`src/rtl/pwm_pkg.sv`:
```
// Types and limits shared by the duty ramp controller, the PWM generator and their benches.
package pwm_pkg;

    typedef logic [7:0] duty_t;

    localparam int MAX_DUTY = 100;

    typedef enum logic [1:0] {
        IDLE,
        RAMP_UP,
        RAMP_DOWN,
        ESTOP
    } ramp_state_t;

    // Clamp a requested duty to the given ceiling.
    function automatic duty_t sat_duty(input duty_t req, input duty_t limit);
        return (req > limit) ? limit : req;
    endfunction

endpackage

```
`src/rtl/update_tick_gen.sv`:
```
// Free-running divider: one-clock tick pulse every UPDATE_CLKS clocks (one PWM period).
module update_tick_gen #(
    parameter int UPDATE_CLKS = 50
) (
    input  logic clk,
    input  logic reset,
    output logic tick
);

    localparam int CW = (UPDATE_CLKS > 1) ? $clog2(UPDATE_CLKS) : 1;
    localparam logic [CW-1:0] LAST = CW'(UPDATE_CLKS - 1);

    logic [CW-1:0] count_q;
    logic [CW-1:0] count_d;

    always_comb begin
        count_d = (count_q == LAST) ? '0 : count_q + 1'b1;
    end

    assign tick = (count_q == LAST);

    always_ff @(posedge clk) begin
        if (reset) begin
            count_q <= '0;
        end else begin
            count_q <= count_d;
        end
    end

endmodule

```
`src/rtl/duty_ramp_controller.sv`:
```
// Slew-limited duty command for the PWM generator: steps toward the target once per tick,
// with an emergency stop that zeroes duty and target immediately.
module duty_ramp_controller #(
    parameter int UPDATE_CLKS = 50,
    parameter int STEP        = 10,
    parameter int MAX_DUTY    = pwm_pkg::MAX_DUTY
) (
    input  logic       clk,
    input  logic       reset,
    input  logic [7:0] target_duty,
    input  logic       cmd_valid,
    output logic       cmd_ready,
    input  logic       estop,
    output logic [7:0] DUTY_CYCLE,
    output logic       at_target,
    output logic       ramping
);

    localparam logic [8:0] STEP9 = 9'(STEP);
    localparam logic [7:0] STEP8 = 8'(STEP);
    localparam logic [7:0] LIMIT = 8'(MAX_DUTY);

    pwm_pkg::ramp_state_t state_q;
    pwm_pkg::ramp_state_t state_d;
    pwm_pkg::duty_t       duty_q;
    pwm_pkg::duty_t       duty_d;
    pwm_pkg::duty_t       target_q;
    pwm_pkg::duty_t       target_d;

    logic       tick;
    logic       accept;
    logic [8:0] up_sum;
    logic [7:0] down_gap;

    update_tick_gen #(
        .UPDATE_CLKS(UPDATE_CLKS)
    ) u_tick (
        .clk  (clk),
        .reset(reset),
        .tick (tick)
    );

    always_comb begin
        accept   = cmd_valid & cmd_ready & ~estop;
        up_sum   = {1'b0, duty_q} + STEP9;
        down_gap = duty_q - target_q;
        duty_d   = duty_q;
        target_d = target_q;
        state_d  = state_q;

        if (estop) begin
            duty_d   = '0;
            target_d = '0;
            state_d  = pwm_pkg::ESTOP;
        end else begin
            // A tick steps toward the target held before this edge; a command landing on
            // the same edge only takes effect from the following tick.
            if (tick) begin
                if (target_q > duty_q) begin
                    duty_d = (up_sum >= {1'b0, target_q}) ? target_q : up_sum[7:0];
                end else if (target_q < duty_q) begin
                    duty_d = ({1'b0, down_gap} > STEP9) ? (duty_q - STEP8) : target_q;
                end
            end

            if (accept) begin
                target_d = pwm_pkg::sat_duty(target_duty, LIMIT);
            end

            if (target_q > duty_d) begin
                state_d = pwm_pkg::RAMP_UP;
            end else if (target_q < duty_d) begin
                state_d = pwm_pkg::RAMP_DOWN;
            end else begin
                state_d = pwm_pkg::IDLE;
            end
        end
    end

    always_ff @(posedge clk) begin
        if (reset) begin
            state_q  <= pwm_pkg::IDLE;
            duty_q   <= '0;
            target_q <= '0;
        end else begin
            state_q  <= state_d;
            duty_q   <= duty_d;
            target_q <= target_d;
        end
    end

    assign DUTY_CYCLE = duty_q;
    assign cmd_ready  = (state_q != pwm_pkg::ESTOP);
    assign at_target  = (state_q == pwm_pkg::IDLE) && (duty_q == target_q);
    assign ramping    = (state_q == pwm_pkg::RAMP_UP) || (state_q == pwm_pkg::RAMP_DOWN);

endmodule
```
`config.mk`:
```
export PLATFORM = asap7
export DESIGN_NAME = duty_ramp_controller
export DESIGN_NICKNAME = d
export VERILOG_FILES = /design/src/rtl/pwm_pkg.sv /design/src/rtl/update_tick_gen.sv /design/src/rtl/duty_ramp_controller.sv
export SDC_FILE = /design/constraint.sdc
export NUM_CORES = 1
export LEC_CHECK = 0
export BUFFER_PORTS_ARGS = -buffer_cell BUFx4_ASAP7_75t_R
export CORE_MARGIN = 1
export CORE_UTILIZATION = 35
export CORNER = BC
export CTS_BUF_LIST = BUFx16f_ASAP7_75t_R
export DETAILED_ROUTE_END_ITERATION = 10
export PLACE_DENSITY = 0.53
export SYNTH_ARGS = -nofsm -noshare
export SYNTH_HDL_FRONTEND = slang
export SYNTH_SLANG_ARGS = --single-unit
```
`constraint.sdc`:
```
# times in ps, capacitances in fF
create_clock -name clk -period 380 [get_ports clk]
set_input_delay 76 -clock clk [delete_from_list [all_inputs] [get_ports clk]]
set_output_delay 76 -clock clk [all_outputs]
set_load 5 [all_outputs]
```
`asap7_excerpts/config.mk`:
```
# Some lines of asap7/config.mk
# The design's config.mk overrides what is set with ?=.
export DONT_USE_CELLS          = *x1p*_ASAP7* *xp*_ASAP7*
export DONT_USE_CELLS          += SDF* ICG*
export IO_PLACER_H             ?= M4
export IO_PLACER_V             ?= M5
export PLACE_DENSITY ?= 0.60
export MIN_ROUTING_LAYER       ?= M2
export MIN_CLK_ROUTING_LAYER   ?= M4
export MAX_ROUTING_LAYER       ?= M7
```
`asap7_excerpts/tech.lef`:
```
# Some lines of asap7/lef/asap7_tech_1x_201209.lef
LAYER M1
  TYPE ROUTING ;
  DIRECTION VERTICAL ;
  PITCH 0.036 ;
  WIDTH 0.018 ;
END M1
LAYER M2
  TYPE ROUTING ;
  DIRECTION HORIZONTAL ;
  WIDTH 0.018 ;
  PITCH 0.045 0.036 ;
END M2
LAYER M3
  TYPE ROUTING ;
  DIRECTION VERTICAL ;
  PITCH 0.036 ;
  WIDTH 0.018 ;
END M3
LAYER M4
  TYPE ROUTING ;
  DIRECTION HORIZONTAL ;
  PITCH 0.048 ;
  WIDTH 0.024 ;
END M4
LAYER M5
  TYPE ROUTING ;
  DIRECTION VERTICAL ;
  PITCH 0.048 ;
  WIDTH 0.024 ;
END M5
LAYER M6
  TYPE ROUTING ;
  DIRECTION HORIZONTAL ;
  PITCH 0.064 ;
  WIDTH 0.032 ;
END M6
LAYER M7
  TYPE ROUTING ;
  DIRECTION VERTICAL ;
  PITCH 0.064 ;
  WIDTH 0.032 ;
  TYPE ROUTING ;
  DIRECTION VERTICAL ;
END M7
# Some lines of asap7/lef/asap7sc7p5t_28_R_1x_220121a.lef
SITE asap7sc7p5t
  CLASS CORE ;
  SIZE 0.054 BY 0.270 ;
END asap7sc7p5t
```
`asap7_excerpts/setRC.tcl`:
```
# Some lines of asap7/setRC.tcl
# Resistance in kohm and capacitance in fF, per um of wire. Final timing uses extracted values instead.
set_layer_rc -layer M2 -resistance 4.62311E-02 -capacitance 1.84542E-01
set_layer_rc -layer M3 -resistance 3.63251E-02 -capacitance 1.53955E-01
set_layer_rc -layer M4 -resistance 2.03083E-02 -capacitance 1.89434E-01
set_layer_rc -layer M5 -resistance 1.93005E-02 -capacitance 1.71593E-01
set_layer_rc -layer M6 -resistance 1.18619E-02 -capacitance 1.76146E-01
set_layer_rc -layer M7 -resistance 1.25311E-02 -capacitance 1.47030E-01
set_wire_rc -signal -resistance 3.23151E-02 -capacitance 1.73323E-01
set_wire_rc -clock -resistance 5.13971E-02 -capacitance 1.44549E-01
```
`asap7_excerpts/cells.lib`:
```
/* Excerpt of the cell library that the flow read, with its values unchanged. Cells: for some kinds
   of gate, the type with the most total area after synthesis (run 1). It also covers part of the
   worst setup path after synthesis (run 1). Delay tables are given for some arcs of that path, cut
   to the rows and columns near its slews and loads. Units and nominal conditions, the same in each
   file, are given once. Everything else is left out. */
/* asap7/lib/NLDM/asap7sc7p5t_AO_RVT_FF_nldm_211120.lib.gz */
library (asap7sc7p5t_AO_RVT_FF_nldm_211120) {
  delay_model : table_lookup;
  capacitive_load_unit (1,ff);
  leakage_power_unit : "1pW";
  time_unit : "1ps";
  voltage_unit : "1V";
  nom_temperature : 0;
  nom_voltage : 0.77;
  operating_conditions (PVT_0P77V_0C) {
    process : 1;
    temperature : 0;
    voltage : 0.77;
  }
  cell (AO21x1_ASAP7_75t_R) {
    area : 0.08748;
    leakage_power () {
      value : 82.0151;
    }
    pin (Y) {
      direction : output;
      function : "(A1 * A2) + (B)";
      max_capacitance : 46.08;
    }
    pin (A1) {
      direction : input;
      capacitance : 0.620008;
      rise_capacitance : 0.620008;
      fall_capacitance : 0.611597;
    }
    pin (A2) {
      direction : input;
      capacitance : 0.634173;
      rise_capacitance : 0.634173;
      fall_capacitance : 0.634001;
    }
    pin (B) {
      direction : input;
      capacitance : 0.634463;
      rise_capacitance : 0.626818;
      fall_capacitance : 0.634463;
    }
  }
}
/* asap7/lib/NLDM/asap7sc7p5t_INVBUF_RVT_FF_nldm_220122.lib.gz */
library (asap7sc7p5t_INVBUF_RVT_FF_nldm_211120) {
  lu_table_template (delay_template_7x7_x1) {
    variable_1 : input_net_transition;
    variable_2 : total_output_net_capacitance;
  }
  cell (INVx1_ASAP7_75t_R) {
    area : 0.04374;
    pin (Y) {
      direction : output;
      function : "!A";
      max_capacitance : 46.08;
      timing () {
        related_pin : "A";
        timing_sense : negative_unate;
        timing_type : combinational;
        cell_fall (delay_template_7x7_x1) {
          index_1 ("10, 20, 40, 80, 160");
          index_2 ("0.72, 1.44, 2.88, 5.76, 11.52");
          values ( \
            "5.91043, 7.93671, 11.3697, 17.9746, 31.2557", \
            "7.4414, 10.1602, 14.3589, 21.2492, 34.4354", \
            "9.35102, 13.0167, 18.6943, 27.2499, 40.9069", \
            "11.6061, 16.525, 24.021, 35.6269, 53.035", \
            "14.0438, 20.6049, 30.6629, 45.8437, 69.4384" \
          );
        }
      }
    }
    pin (A) {
      direction : input;
      capacitance : 0.683716;
      rise_capacitance : 0.683678;
      fall_capacitance : 0.683716;
    }
  }
}
/* asap7/lib/NLDM/asap7sc7p5t_OA_RVT_FF_nldm_211120.lib.gz */
library (asap7sc7p5t_OA_RVT_FF_nldm_211120) {
  lu_table_template (delay_template_7x7_x1) {
    variable_1 : input_net_transition;
    variable_2 : total_output_net_capacitance;
  }
  cell (OA211x2_ASAP7_75t_R) {
    area : 0.11664;
    pin (Y) {
      direction : output;
      function : "(A1 * B * C) + (A2 * B * C)";
      max_capacitance : 92.16;
      timing () {
        related_pin : "A2";
        timing_sense : positive_unate;
        timing_type : combinational;
        cell_fall (delay_template_7x7_x1) {
          index_1 ("5, 10, 20");
          index_2 ("1.44, 2.88");
          values ( \
            "22.2619, 25.0591", \
            "23.5575, 26.3436", \
            "26.6167, 29.4031" \
          );
        }
      }
    }
    pin (A1) {
      direction : input;
      capacitance : 0.541166;
      rise_capacitance : 0.536639;
      fall_capacitance : 0.541166;
    }
    pin (A2) {
      direction : input;
      capacitance : 0.570419;
      rise_capacitance : 0.570067;
      fall_capacitance : 0.570419;
    }
    pin (B) {
      direction : input;
      capacitance : 0.437017;
      rise_capacitance : 0.437017;
      fall_capacitance : 0.430291;
    }
    pin (C) {
      direction : input;
      capacitance : 0.447261;
      rise_capacitance : 0.447261;
      fall_capacitance : 0.439142;
    }
  }
  cell (OA21x2_ASAP7_75t_R) {
    area : 0.10206;
    leakage_power () {
      value : 118.393;
    }
    pin (Y) {
      direction : output;
      function : "(A1 * B) + (A2 * B)";
      max_capacitance : 92.16;
    }
    pin (A1) {
      direction : input;
      capacitance : 0.618357;
      rise_capacitance : 0.61012;
      fall_capacitance : 0.618357;
    }
    pin (A2) {
      direction : input;
      capacitance : 0.64849;
      rise_capacitance : 0.64849;
      fall_capacitance : 0.648421;
    }
    pin (B) {
      direction : input;
      capacitance : 0.636321;
      rise_capacitance : 0.636321;
      fall_capacitance : 0.629252;
    }
  }
}
/* asap7/lib/NLDM/asap7sc7p5t_SIMPLE_RVT_FF_nldm_211120.lib.gz */
library (asap7sc7p5t_SIMPLE_RVT_FF_nldm_250407) {
  lu_table_template (delay_template_7x7) {
    variable_1 : input_net_transition;
    variable_2 : total_output_net_capacitance;
  }
  cell (AND2x2_ASAP7_75t_R) {
    area : 0.08748;
    cell_leakage_power : 91.3895;
    leakage_power () {
      value : 91.3895;
    }
    pin (Y) {
      direction : output;
      function : "(A * B)";
      max_capacitance : 92.16;
    }
    pin (A) {
      direction : input;
      capacitance : 0.565527;
      rise_capacitance : 0.565527;
      fall_capacitance : 0.554236;
    }
    pin (B) {
      direction : input;
      capacitance : 0.577011;
      rise_capacitance : 0.576139;
      fall_capacitance : 0.577011;
    }
  }
  cell (OR2x2_ASAP7_75t_R) {
    area : 0.08748;
    pin (Y) {
      direction : output;
      function : "(A) + (B)";
      max_capacitance : 92.16;
      timing () {
        related_pin : "A";
        timing_sense : positive_unate;
        timing_type : combinational;
        cell_fall (delay_template_7x7) {
          index_1 ("5, 10, 20");
          index_2 ("1.44, 2.88, 5.76");
          values ( \
            "16.6202, 19.0773, 23.1727", \
            "17.8061, 20.2612, 24.362", \
            "20.041, 22.4971, 26.5933" \
          );
        }
      }
    }
    pin (A) {
      direction : input;
      capacitance : 0.574119;
      rise_capacitance : 0.561511;
      fall_capacitance : 0.574119;
    }
    pin (B) {
      direction : input;
      capacitance : 0.572042;
      rise_capacitance : 0.572042;
      fall_capacitance : 0.571471;
    }
  }
  cell (XOR2x2_ASAP7_75t_R) {
    area : 0.16038;
    pin (Y) {
      direction : output;
      function : "(A * !B) + (!A * B)";
      max_capacitance : 92.16;
      timing () {
        related_pin : "B";
        timing_sense : non_unate;
        timing_type : combinational;
        cell_rise (delay_template_7x7) {
          index_1 ("5, 10");
          index_2 ("1.44, 2.88, 5.76");
          values ( \
            "23.7563, 26.3745, 30.8549", \
            "25.3921, 28.0178, 32.4869" \
          );
        }
      }
    }
    pin (A) {
      direction : input;
      capacitance : 0.995826;
      rise_capacitance : 0.918719;
      fall_capacitance : 0.995826;
    }
    pin (B) {
      direction : input;
      capacitance : 1.08174;
      rise_capacitance : 1.08174;
      fall_capacitance : 1.0752;
    }
  }
}
/* asap7/lib/NLDM/asap7sc7p5t_SEQ_RVT_FF_nldm_220123.lib */
library (asap7sc7p5t_SEQ_RVT_FF_nldm_220123) {
  cell (DFFHQNx1_ASAP7_75t_R) {
    area : 0.2916;
    leakage_power () {
      value : 150.698;
    }
    pin (QN) {
      direction : output;
      function : "IQN";
      max_capacitance : 46.08;
    }
    pin (CLK) {
      direction : input;
      capacitance : 0.52201;
      rise_capacitance : 0.517449;
      fall_capacitance : 0.52201;
    }
    pin (D) {
      direction : input;
      capacitance : 0.62135;
      rise_capacitance : 0.62135;
      fall_capacitance : 0.619256;
    }
    ff (IQN,IQNN) {
      clocked_on : "CLK";
      next_state : "!D";
    }
  }
}
```
-- Word level (Yosys, flattened, before mapping)
Cells that the tools add are included.
- register bits: 24
- input port bits: 12
- output and inout bits: 11
- logic and storage cells: 38
- $add $sub $neg: 4
- magnitude comparators: 7
- eq/ne operators: 5
- multiplexer cells: 10
- bitwise gates (word level): 3
- reductions and logical operators: 5
- operators with widths (cell ; count):
    8-bit two-way mux ; 7
    8-bit > comparator ; 2
    8-bit less-than comparator ; 2
    8-bit by 4-bit adder with 9-bit output, second input constant ; 1
    9-bit by 8-bit >= comparator with 1-bit output ; 1
    8-bit == test ; 1
    8-bit by 4-bit > comparator with 1-bit output, second input constant ; 1
    8-bit by 7-bit > comparator with 1-bit output, second input constant ; 1
    8-bit by 4-bit subtractor with 8-bit output, second input constant ; 1
    8-bit subtractor ; 1
    6-bit by 1-bit adder with 6-bit output, second input constant ; 1
    6-bit == test, second input constant ; 1
    2-bit two-way mux ; 3
    2-bit OR reduction ; 2
    1-bit bitwise AND ; 2
    2-bit by 1-bit == test with 1-bit output, second input constant ; 1
    2-bit == test, second input constant ; 1
    2-bit zero test ; 1
    2-bit != test, second input constant ; 1
    1-bit logical AND ; 1
    1-bit logical OR ; 1
    1-bit NOT ; 1

-- Logic depth before layout (Yosys ltp)
Gate-level depths: netlist (run 1).
- word-level depth: 11
- gate-level depth with buffers: 16
- mapped depth without buffers: 16

-- Cells and area by module
Synthesis (run 1) repeated with hierarchy kept, for this count alone.
- cells, all modules: 289
- area, all modules: 36.450 um2
- modules (own cells, without submodules) (module ; instances ; cells each ; area an instance (um2) ; seq. area each (um2)):
    duty_ramp_controller ; 1 ; 264 ; 32.820 ; 4.957
    update_tick_gen ; 1 ; 25 ; 3.630 ; 1.750

-- Worst setup path before layout (run 1)
No wires, ideal clock.
- path type: reg-to-reg
- start: reg duty_q[0], in the netlist DUTY_CYCLE[0]
- end: reg state_q[0]
- library setup time: 10.1 ps
- arrival: 411.1 ps
- required time: 369.9 ps
- slack: -41.2 ps
- cell stages (with the launch flop): 17
- buffers on the path: 0
- period minus slack after synthesis: 421.2 ps
- path through: DFFHQNx1 > INVx1 > OA21x2 > OR2x2 > FAx1 > INVx1 > MAJx2 > MAJx2 > XOR2x2 > AOI221x1 > AO221x1 > OA31x2 > OA211x2 > OA211x2 > OA21x2 > OA21x2 > OA211x2
- cells in the longest elaborated chain, start to end: 10
- elaborated cells between the ends (all ways): 16
- classes of those cells: add/sub (3); order compare (5); mux (8)
- RTL lines (element ; RTL line ; RTL):
    start: declaration ; duty_ramp_controller.sv:25 ; pwm_pkg::duty_t duty_q;
    start signal: assignment ; duty_ramp_controller.sv:87 ; duty_q <= duty_d;
    8-bit subtractor ; duty_ramp_controller.sv:46 ; down_gap = duty_q - target_q;
    8-bit by 4-bit > comparator with 1-bit output ; duty_ramp_controller.sv:62 ; duty_d = ({1'b0, down_gap} > STEP9) ? (duty_q - STEP8) : target_q;
    8-bit two-way mux ; duty_ramp_controller.sv:62 ;
    8-bit two-way mux ; duty_ramp_controller.sv:61 ; end else if (target_q < duty_q) begin
    8-bit two-way mux ; duty_ramp_controller.sv:59 ; if (target_q > duty_q) begin
    8-bit two-way mux * ; duty_ramp_controller.sv:58 ; if (tick) begin
    8-bit two-way mux * ; duty_ramp_controller.sv:51 ; if (estop) begin
    8-bit > comparator * ; duty_ramp_controller.sv:70 ; if (target_q > duty_d) begin
    2-bit two-way mux * ; duty_ramp_controller.sv:70 ;
    2-bit two-way mux * ; duty_ramp_controller.sv:51 ;
    end signal: assignment ; duty_ramp_controller.sv:82 ; state_q <= pwm_pkg::IDLE;
    end signal: assignment ; duty_ramp_controller.sv:86 ; state_q <= state_d;
    end: declaration ; duty_ramp_controller.sv:23 ; pwm_pkg::ramp_state_t state_q;
Every way passes the cells marked *; elsewhere a longest branch is shown, timed or not. The select of a mux whose other input is x is not followed.
A chain may end at the register's enable or synchronous reset.

-- Final worst setup path (run 1)
Ends and elaborated chain as after synthesis.

-- The excerpt's cells in the synthesized netlist (run 1)
- cells by type (library cell ; count ; area of all instances (um2)):
    DFFHQNx1 ; 23 ; 6.707
    AO21x1 ; 25 ; 2.187
    AND2x2 ; 24 ; 2.100
    OA21x2 ; 20 ; 2.041
    OA211x2 ; 10 ; 1.166
    INVx1 ; 25 ; 1.094
    OR2x2 ; 9 ; 0.787
    XOR2x2 ; 4 ; 0.642
    other types (33) ; 184 ; 21.812
    total ; 324 ; 38.535

-- Cell delays on the worst setup path before layout (run 1)
No wires, ideal clock.
- path type: reg-to-reg
- clock arrival at the launching flip-flop: 0.0 ps
- arcs (library cell ; timing arc ; edge in and out ; input transition (ps) ; output load (fF) ; arc delay (ps) ; output arrival (ps)):
    DFFHQNx1 ; CLK -> QN ; rise -> rise ; 0.0 ; 3.29 ; 42.3 ; 42.3
    INVx1 ; A -> Y ; rise -> fall ; 28.2 ; 9.10 ; 31.5 ; 73.8
    OA21x2 ; A2 -> Y ; fall -> fall ; 48.1 ; 3.06 ; 30.2 ; 103.9
    OR2x2 ; A -> Y ; fall -> fall ; 13.3 ; 1.65 ; 18.9 ; 122.9
    FAx1 ; CI -> CON ; fall -> rise ; 8.6 ; 1.76 ; 20.1 ; 142.9
    INVx1 ; A -> Y ; rise -> fall ; 41.5 ; 1.08 ; 11.3 ; 154.2
    MAJx2 ; C -> Y ; fall -> fall ; 14.2 ; 2.01 ; 22.9 ; 177.1
    MAJx2 ; C -> Y ; fall -> fall ; 11.2 ; 1.08 ; 20.5 ; 197.5
    XOR2x2 ; B -> Y ; fall -> rise ; 9.3 ; 1.48 ; 25.2 ; 222.8
    AOI221x1 ; C -> Y ; rise -> fall ; 9.4 ; 5.44 ; 26.2 ; 249.0
    AO221x1 ; A1 -> Y ; fall -> fall ; 59.7 ; 2.36 ; 33.1 ; 282.1
    OA31x2 ; A2 -> Y ; fall -> fall ; 17.3 ; 0.44 ; 17.8 ; 299.9
    OA211x2 ; C -> Y ; fall -> fall ; 7.1 ; 1.52 ; 27.9 ; 327.9
    OA211x2 ; C -> Y ; fall -> fall ; 11.5 ; 0.62 ; 27.5 ; 355.4
    OA21x2 ; A1 -> Y ; fall -> fall ; 9.2 ; 0.65 ; 16.5 ; 371.9
    OA21x2 ; A2 -> Y ; fall -> fall ; 6.2 ; 1.66 ; 17.6 ; 389.5
    OA211x2 ; A2 -> Y ; fall -> fall ; 8.6 ; 0.62 ; 21.6 ; 411.1
- arrival: 411.1 ps
- required time: 369.9 ps
- slack: -41.2 ps

==> metrics.txt, run 1 <==
Final #Nets=380; ys async rst share=0%; Post-synth top cells=25 x AO21x1, 25 x INVx1, 24 x AND2x2; RSZ-0062 raised after global routing=true; P_sw=0.0996 mW; fillers=a little under 600; Slew Limit Fails=0; post-synth top area share=between 15 and 20%; H-tree levels=1; Synth Register Bits=23; pin count of the biggest net entering global routing=15; Pint=approximately 0.24 mW; CP dominant cell by count=OA211x2; syn_area_per_cell=0.119 um2; Max Freq=2640 MHz; CTS tree=done; Placeable Area=between 100 and 150 um2; TritonCTS Buffers=3; I/O Pins=23; Cell Rows=38; wire length on M4=73 um; Worst VDD drop=around 0.0026 V; Diodes inserted=0; vias per std cell=just over 7; Clk Latency, worst-skew pair=30 ps; worst-margin pin slew=56.3 ps; CP Class=register to register; CP max stage delay=44 ps; period utilization=between 90% and 100%; post_cts resized=0; GPL Wtd Cong=0.593; combinational share of power=32.0%; Clk pwr share=39.4%; Iter 0 DRT Violations=86; Register-to-Register Path Depth=17; dominant cell type by area after synthesis=DFFHQNx1; Starting Density=36.0%; sequential power share=28.6%; FF-to-FF End=state_q[0]; Congestion Overflow GR=0; Max-Slew Margin vs Limit=82.4%; GR Util M4=1.60%; grt M3 use=15.7%; synth-to-layout area growth=19.0%; CP Launch Type=register; Hold Path Cell Cnt=2; post-DP HPWL=roughly 800 um; cell area after synthesis=38.5 um2; Sw Share=roughly 29%; yosys warns=1; setup TNS=0 ps; Setup crit end kind=register; Clock Tree Buf Depth=2; Top Usage Layer GRT=M2; first drt pass iteration count=4; Final Hold Viols=0; wire per inst=2.16 um; vias in the first global route=2917; WL M3=470 um; required time worst endpoint=406 ps; Die Y=between 10 and 15 um; Crit-path slowest cell=DFFHQNx1; post-synthesis cell type count=41; Routed WL=953 um; Critical Path AT=404 ps; CP Cell Sequence=INVx3 -> OA31x2 -> OR2x2 -> FAx1 -> INVx1 -> MAJx2 -> MAJx2 -> XOR2x2 -> AOI221x1 -> BUFx3 -> AO211x2 -> AO31x2 -> OA211x2 -> OA211x2 -> OA21x2 -> OA21x2 -> OA211x2; Die W=12.5 um; r2r startpoint=DUTY_CYCLE[0]; maxcap violations=0; PwrDens=7490 nW/um2; Root Buffer=BUFx16f; Hold Path Sink=u_tick.count_q[5]; Routed Antenna Nets=0; Sink Count=23; Seq/Total Area, Yosys=17.4%; I/O Buffers=22; hold path start=u_tick.count_q[5]; status=completed; HP Class=register to register; Top FF cell, synth=DFFHQNx1; clk slew on worst S/H paths=11 ps; worst-path fanout max=4; DRC violations left=0; full die area=156 um2; clk_skew=2.52 ps; M2 global-route usage=a little under a fifth; flop-to-flop setup slack=2 ps; cells after synthesis=324; final worst path period need=about 380 ps; final hold slack=48.3 ps; Leakage=33.7 nW; WL M2=approximately 400 um; Area contributors post-synth=DFFHQNx1 17%, AO21x1 5.7%, AND2x2 5.4%; syn_nets=between 300 and 400; global-route wire length before repair=1500 um; # setup viols final=0; Overall Global Routing Usage=7.73%; via count=3211; fraction of layout cells with a size suffix above 1=44.3%
[how the worst max path moves through the flow]
stage	startpoint	to	slack (ps)	cells after the start
floorplan	DUTY_CYCLE[0]	state_q[0]	-25	16
global placement	DUTY_CYCLE[0]	state_q[0]	-0.7	17
detailed placement	DUTY_CYCLE[0]	state_q[0]	-5	17
CTS	DUTY_CYCLE[0]	state_q[0]	1	17
global route	DUTY_CYCLE[0]	state_q[0]	-5	17
finish	DUTY_CYCLE[0]	state_q[0]	2	17
[state kept, by name, summed over array words and instances, names as in the netlist]
name / count
target_q: 7
state_q: 2
DUTY_CYCLE: 8
u_tick.count_q: 6
[cells by family after synthesis]
| logic type | after synthesis | synth area share, % |
|---|---|---|
| xor+xnor | 18 | 7.60 |
| flops | 23 | 17.4 |
| buf+inv | 44 | 6.85 |
| simple gates | 120 | 28.7 |
| fa+ha+maj | 5 | 1.89 |
| compound gates | 114 | 37.5 |
[what timing repair did]
action / CTS / global route
setup endpoints to repair: 1 / 2
pin swaps: 2 / 2
hold buffers: 0 / 0
setup buffers: 2 / 1
[per-stage QoR]
stage                     instances  total power [mW]  worst slack, ps  util (%)  instance area, um2
after floorplan                 324             0.185            -24.6         -                38.6
after global placement          435             0.210           -0.695      41.5                44.3
after detailed placement        435             0.210            -5.24      41.5                44.3
after CTS                       441             0.343             1.45      42.8                45.8
after global routing            442             0.352            -5.06      42.9                45.9
final                           442             0.343             1.76      42.9                45.9
[routing by layer]
metal / share of wire [%] / up-vias
M1: - / 1253
M2: 42 / 1790
M3: 49 / 151
M4: 7.7 / 17
M5: 1.0 / 0
M6: 0 / 0
M7: 0 / -
[cells in the final DEF (no fill, tap or decap), types with 4 or more instances in the layout]
cell type and n:
BUFx3 33, AO21x1 25, AND2x2 24, DFFHQNx1 23, INVx1 23, AND3x1 22
NAND2x1 22, BUFx4 22, OA21x2 20, OR3x1 16, OAI21x1 14, XNOR2x2 11
OA211x2 10, OR2x2 9, NOR2x1 9, AOI21x1 8, AO221x1 6, OA31x2 5
AND4x1 5, AO32x1 5, OR4x1 5, AO211x2 5, XOR2x2 4, MAJx2 4
BUFx16f 4
[power by group through the flow]
stage / Sequential (mW) / Clock, mW / Combinational [mW]
after global placement: 0.101 / 0 / 0.109
final: 0.0983 / 0.135 / 0.110
after CTS: 0.0985 / 0.136 / 0.109
after global routing: 0.0983 / 0.140 / 0.114
after detailed placement: 0.101 / 0 / 0.109
after floorplan: 0.100 / 0 / 0.0842
[area by class of cell]
type	count	area (um2)	area share, %
sequential	23	6.71	14.6
inverter	26	1.20	2.61
tap	76	2.22	4.83
multi-input combinational	257	29.2	63.6
timing repair buffer	56	5.28	11.5
clock buffer	4	1.28	2.80
[worst max-delay path, delay by kind of cell (launching register included)]
family          cells  cell delay, ps
compound gates      9             179
flops               1              44
xor+xnor            1              25
buf+inv             3              41
simple gates        1              18
fa+ha+maj           3              64
Power figures use the tool's default switching activity.
==> run 2: changes to the inputs <==
ABC_AREA = 1   (was not set)
CORE_UTILIZATION = 40   (was 35)
MAX_ROUTING_LAYER = M5   (was not set)
PLACE_DENSITY = 0.59   (was 0.53)
==> run 2 against run 1 <==
Net effect: worst hold slack improved by 0.11 ps; cell area is 5.2% higher; critical endpoint unchanged; core utilization increased by 2.5 points; synthesized area increased by 13%; critical path type unchanged; power decreased by 2.2%; via count shrank 6.5%; clock-buffer cell count is 1 lower; largest cell class unchanged; register-to-register slack gained 17 ps.
==> metrics.txt, run 2 <==
Seq/Total Area, Yosys=15.5% (-1.9 points); CP Launch Type=register; Clk pwr share=32.6% (-6.8 points); vias per std cell=6.16 (-15%); clk_skew=1.54 ps (-0.988 ps); Placeable Area=106 um2 (-0.52%); post-DP HPWL=706 um (-9.8%); CP Cell Sequence=INVx3 -> NAND2x1 -> AOI21x1 -> INVx1 -> FAx1 -> INVx1 -> XOR2x2 -> AOI21x1 -> INVx1 -> OAI21x1 -> NOR2x1 -> NAND2x2 -> NOR2x1 -> OAI21x1 -> OAI21x1 -> XOR2x2 -> NAND2x1 -> NOR2x1 -> NAND3x1 -> NAND2x1 -> AOI21x1; Area contributors post-synth=DFFHQNx1 15%, OAI21x1 14%, NAND2x1 10%; crit path buf inv count=4 (+1); GPL Wtd Cong=0.604 (+1.8%); Routed WL=837 um (-12%); CTS tree=done; dominant cell type by area after synthesis=DFFHQNx1; fraction of layout cells with a size suffix above 1=29.4% (-15 points); # setup viols final=0 (unchanged); Slew Limit Fails=0 (unchanged); Hold Buf Count CTS=0 (unchanged); final hold slack=48.4 ps (+0.107 ps); number of post-CTS setup repair buffers=0 (-2); Final Hold Viols=0 (unchanged); wire per inst=1.72 um (-20%); syn_area_per_cell=0.113 um2 (-5.0%); Pint=0.221 mW (-9.5%); Clk Latency, worst-skew pair=29 ps (about the same); synth-to-layout area growth=11.2%; ys async rst share=0% (unchanged); Leakage=34.2 nW (+1.6%); RSZ-0062 raised after global routing=false; final worst path period need=361 ps (-17.3 ps); required time worst endpoint=400 ps (-6 ps); first drt pass iteration count=3 (-1); maxcap violations=0 (unchanged); worst-path fanout max=8 (+4); syn_nets=397 (+18%); Final #Nets=425 (+12%); full die area=154 um2 (-1.2%); Iter 0 DRT Violations=53 (-38%); Crit path max-delay family=simple AND/OR/NAND/NOR gates; I/O Buffers=22 (unchanged); Worst VDD drop=0.00298 V (+16%); HP Class=register to register; H-tree levels=1 (unchanged); status=completed; yosys warns=1 (unchanged); period utilization=95.0% (-4.6 points); combinational share of power=37.5% (+5.5 points); global-route wire length before repair=1340 um (-11%); post_cts resized=0 (unchanged); CP Class=register to register; Sink Count=23 (unchanged); Root Buffer=BUFx16f; clk slew on worst S/H paths=9 ps (-2 ps); Congestion Overflow GR=0 (unchanged); post-synthesis cell type count=34 (-17%); cell area after synthesis=43.4 um2 (+13%); I/O Pins=23 (unchanged); pin count of the biggest net entering global routing=15 (unchanged); Max-Slew Margin vs Limit=74.4% (-8.1 points); Clock Tree Buf Depth=2 (unchanged); TritonCTS Buffers=3 (unchanged); Die W=12.4 um (-0.62%); Starting Density=40.8% (+4.8 points); CP max stage delay=45 ps (about the same); Diodes inserted=0 (unchanged); most common cell after layout, fill and taps aside=OAI21x1; total power=0.336 mW (-2.2%); Cell Rows=38 (unchanged); P_sw=0.115 mW (+16%); Setup crit end kind=register; cells after synthesis=384 (+19%); Die Y=12.4 um (-0.62%); worst-margin pin slew=82.1 ps (+25.8 ps); Routed Antenna Nets=0 (unchanged); max reg flops=8 (unchanged); post-synth top area share=15.5% (-1.9 points); sequential power share=29.9% (+1.3 points); Critical Path AT=381 ps (-23 ps); DRC violations left=0 (unchanged); Crit-path slowest cell=DFFHQNx1; Max Freq=2770 MHz (+4.8%); Post-synth top cells=53 x OAI21x1, 50 x NAND2x1, 46 x INVx1; via count=3002 (-6.5%); PwrDens=6960 nW/um2 (-7.0%); setup TNS=0 ps (unchanged); commonest non-fill, non-tap cells in the layout=53 x OAI21x1, 50 x NAND2x1, 46 x INVx1; Sw Share=34.3% (+5.3 points); Top FF cell, synth=DFFHQNx1; fillers=572 (-0.87%); Synth Register Bits=23 (unchanged); vias in the first global route=2855 (-2.1%); Overall Global Routing Usage=8.84% (+1.1 points); most common cell in the synthesized netlist=OAI21x1
-- run 2: cell count changes after synthesis, moves of 18 or more --
cell,change
AOI21x1,+22
XOR2x2,+20
AO21x1,-18
INVx1,+21
NAND2x1,+28
OA21x2,-18
OAI21x1,+39
NOR2x1,+34
-- run 2: path summary, 6_finish.rpt --
path	slack, ps	from	cells past startpoint	end
max	19	target_q[1]	21	state_q[0]
min	48	u_tick.count_q[1]	2	u_tick.count_q[1]
max reg2reg	19	target_q[1]	21	state_q[0]
min reg2reg	48	u_tick.count_q[1]	2	u_tick.count_q[1]
-- run 2: power groups by stage --
stage / registers, mW / logic [mW] / clock network [mW]
after floorplan: 0.100 / 0.111 / 0
after global placement: 0.103 / 0.126 / 0
after detailed placement: 0.103 / 0.126 / 0
after CTS: 0.101 / 0.126 / 0.111
after global routing: 0.101 / 0.131 / 0.113
final: 0.101 / 0.126 / 0.110
-- run 2: area by class of cell --
cell class / instances / area (um2) / share of cell area, %
clock buffer: 3 / 0.962 / 1.99
clock inverter: 1 / 0.0583 / 0.121
multi-input combinational: 284 / 31.5 / 65.3
timing repair buffer: 39 / 3.73 / 7.73
tap: 76 / 2.22 / 4.59
inverter: 61 / 3.08 / 6.37
sequential: 23 / 6.71 / 13.9
-- run 2: per-stage QoR --
stage | instance area, um2 | worst slack (ps) | instances | utilization [%]
finish | 48.3 | 19.1 | 487 | 45.4
global route | 48.3 | 7.19 | 487 | 45.4
floorplan | 43.4 | 3.18 | 384 | -
detailed placement | 47.2 | 17.9 | 483 | 44.4
global placement | 47.2 | 24.1 | 483 | 44.4
CTS | 48.3 | 19.8 | 487 | 45.4
-- run 2: kinds of logic (layout without fill, tap and decap cells) --
logic type      Yosys count  after routing  share of synthesized area (%)
simple gates            153            153                           34.2
buf+inv                  77            104                           11.9
xor+xnor                 30             30                           11.3
flops                    23             23                           15.5
fa+ha+maj                 1              1                          0.470
compound gates          100            100                           26.7
-- run 2: per-layer routing --
layer | global-route usage (%) | wire length, um | vias up
M2 | 16.3 | 371 | 1636
M1 | - | - | 1264
M3 | 14.3 | 422 | 92
M6 | - | 0 | 0
M4 | 0.842 | 33 | 10
M5 | 1.14 | 9 | 0
M7 | - | 0 | -
-- run 2: tightest hold or removal path, stage by stage (launching register included) --
cell and delay (ps):
DFFHQNx1 40, NAND2x1 7, AND3x1 12
==> run 3: changes to the inputs <==
ABC_AREA = not set   (was 1)
==> run 3 against run 2 <==
Net effect: sequential cell count stayed put; cell area is 3.6% lower; maximum frequency is 4.7% lower; clock skew is 0.63 ps higher; setup slack worse by 18 ps; wire length is 14% higher.
==> metrics.txt, run 3 (synthesis gave the netlist of run 1 again) <==
Top Usage Layer GRT=M2; final hold slack=48.3 ps (-0.149 ps); Hold Buf Count CTS=0 (unchanged); commonest non-fill, non-tap cells in the layout=35 x BUFx3, 25 x AO21x1, 24 x AND2x2; post-DP HPWL=769 um (+8.9%); Critical Path AT=407 ps (+26 ps); FF-to-FF End=state_q[0]; Routed WL=955 um (+14%); Root Buffer=BUFx16f; PwrDens=7500 nW/um2 (+7.8%); max reg flops=8 (unchanged); Register-to-Register Path Depth=17 (-19%); r2r startpoint=DUTY_CYCLE[0]; Hold Path Sink=u_tick.count_q[5]; Diodes inserted=0 (unchanged); worst-margin pin slew=58.5 ps (-23.5 ps); status=completed; CP Class=register to register; Hold Path Cell Cnt=2 (unchanged); grt M3 use=17.1% (+2.7 points); H-tree levels=1 (unchanged); CTS tree=done; Iter 0 DRT Violations=84 (+58%); Starting Density=40.6% (-0.23 points); Clock Tree Buf Depth=2 (unchanged); final worst path period need=379 ps (+17.7 ps); worst-path fanout max=4 (-4); required time worst endpoint=408 ps (+8 ps); Congestion Overflow GR=0 (unchanged); most common cell after layout, fill and taps aside=BUFx3; hold path start=u_tick.count_q[5]; post_cts resized=0 (unchanged); TritonCTS Buffers=3 (unchanged); Die Y=11.8 um (-4.8%); Die W=11.8 um (-4.8%); # setup viols final=0 (unchanged); I/O Buffers=22 (unchanged); clk slew on worst S/H paths=12 ps (+3 ps); synth-to-layout area growth=20.7%; Routed Antenna Nets=0 (unchanged); Setup crit end kind=register; Setup WS pre-CTS=-3.73 ps (-21.7 ps); Overall Global Routing Usage=11.2% (+2.3 points); maxcap violations=0 (unchanged); fraction of layout cells with a size suffix above 1=45.2% (+16 points); I/O Pins=23 (unchanged); Final #Nets=386 (-9.2%); total power=0.349 mW (+3.9%); post-layout util=49.0% (+3.6 points); flop-to-flop setup slack=1 ps (-18 ps); Final Hold Viols=0 (unchanged); setup TNS=0 ps (unchanged); Non-Filler Instances=444 (-8.8%); vias per std cell=7.30 (+18%); Clk Latency, worst-skew pair=31 ps (+2 ps); post-route setup slack=1.45 ps (-17.7 ps); full die area=140 um2 (-9.4%); M2 global-route usage=21.2% (+5.0 points); Sink Count=23 (unchanged); Max Freq=2640 MHz (-4.7%); via count=3242 (+8.0%); RSZ-0062 raised after global routing=true; GPL Wtd Cong=0.637 (+5.4%); vias in the first global route=2995 (+4.9%); first drt pass iteration count=4 (+1); DRC violations left=0 (unchanged); dpl cell area=44.8 um2 (-5.1%); pin count of the biggest net entering global routing=15 (unchanged); HP Class=register to register; Placeable Area=95.0 um2 (-11%); Leakage=34.7 nW (+1.2%); cell area after layout=46.5 um2 (-3.6%); period utilization=99.6% (+4.6 points); dpl cells=436 (-9.7%); Max-Slew Margin vs Limit=81.7% (+7.4 points); crit path from=DUTY_CYCLE[0]; Cell Rows=36 (-5.3%); clk_skew=2.16 ps (+0.627 ps); global-route wire length before repair=1500 um (+12%); Worst VDD drop=0.00438 V (+47%); wire per inst=2.15 um (+25%); Slew Limit Fails=0 (unchanged); CP Launch Type=register; GR Util M4=1.69% (+0.84 points)
[run 3: per-layer routing]
| layer | vias up | routed length (um) |
|---|---|---|
| M5 | 0 | 15 |
| M6 | 0 | 0 |
| M7 | - | 0 |
| M3 | 188 | 461 |
| M1 | 1265 | - |
| M2 | 1779 | 402 |
| M4 | 10 | 75 |
[run 3: how the worst max path moves through the flow]
stage,slack (ps),cells past startpoint,to
2_1_floorplan,-25,16,state_q[0]
3_3_place_gp,-2,17,state_q[0]
3_5_place_dp,-4,17,state_q[0]
4_1_cts,0.3,17,state_q[0]
5_1_grt,-9,17,state_q[0]
6_report,1,17,state_q[0]
[run 3: layout make-up]
type	instances	area (um2)
tap	72	2.10
multi-input combinational	257	29.2
clock buffer	4	1.28
fill	505	48.5
timing repair buffer	62	6.04
inverter	26	1.20
sequential	23	6.71
[run 3: critical path: stages, from the launching register on]
cell,delay [ps]
DFFHQNx1,44
INVx3,9
OA31x2,18
OR2x2,18
FAx1,19
INVx1,11
MAJx2,23
MAJx2,21
XOR2x2,25
AOI221x1,17
BUFx3,23
AO211x2,19
AO31x2,14
OA211x2,28
OA211x2,26
OA21x2,17
OA21x2,18
OA211x2,22
[run 3: timing repair]
action | in CTS | in global routing
pin swaps | 3 | 1
setup endpoints to repair | 1 | 2
endpoints found under the hold margin | 0 | 0
setup buffers | 1 | 3
[run 3: power by group]
| group | internal (mW) | switching [mW] |
|---|---|---|
| clock network | 0.0958 | 0.0383 |
| registers | 0.0949 | 0.00356 |
| logic | 0.0584 | 0.0581 |
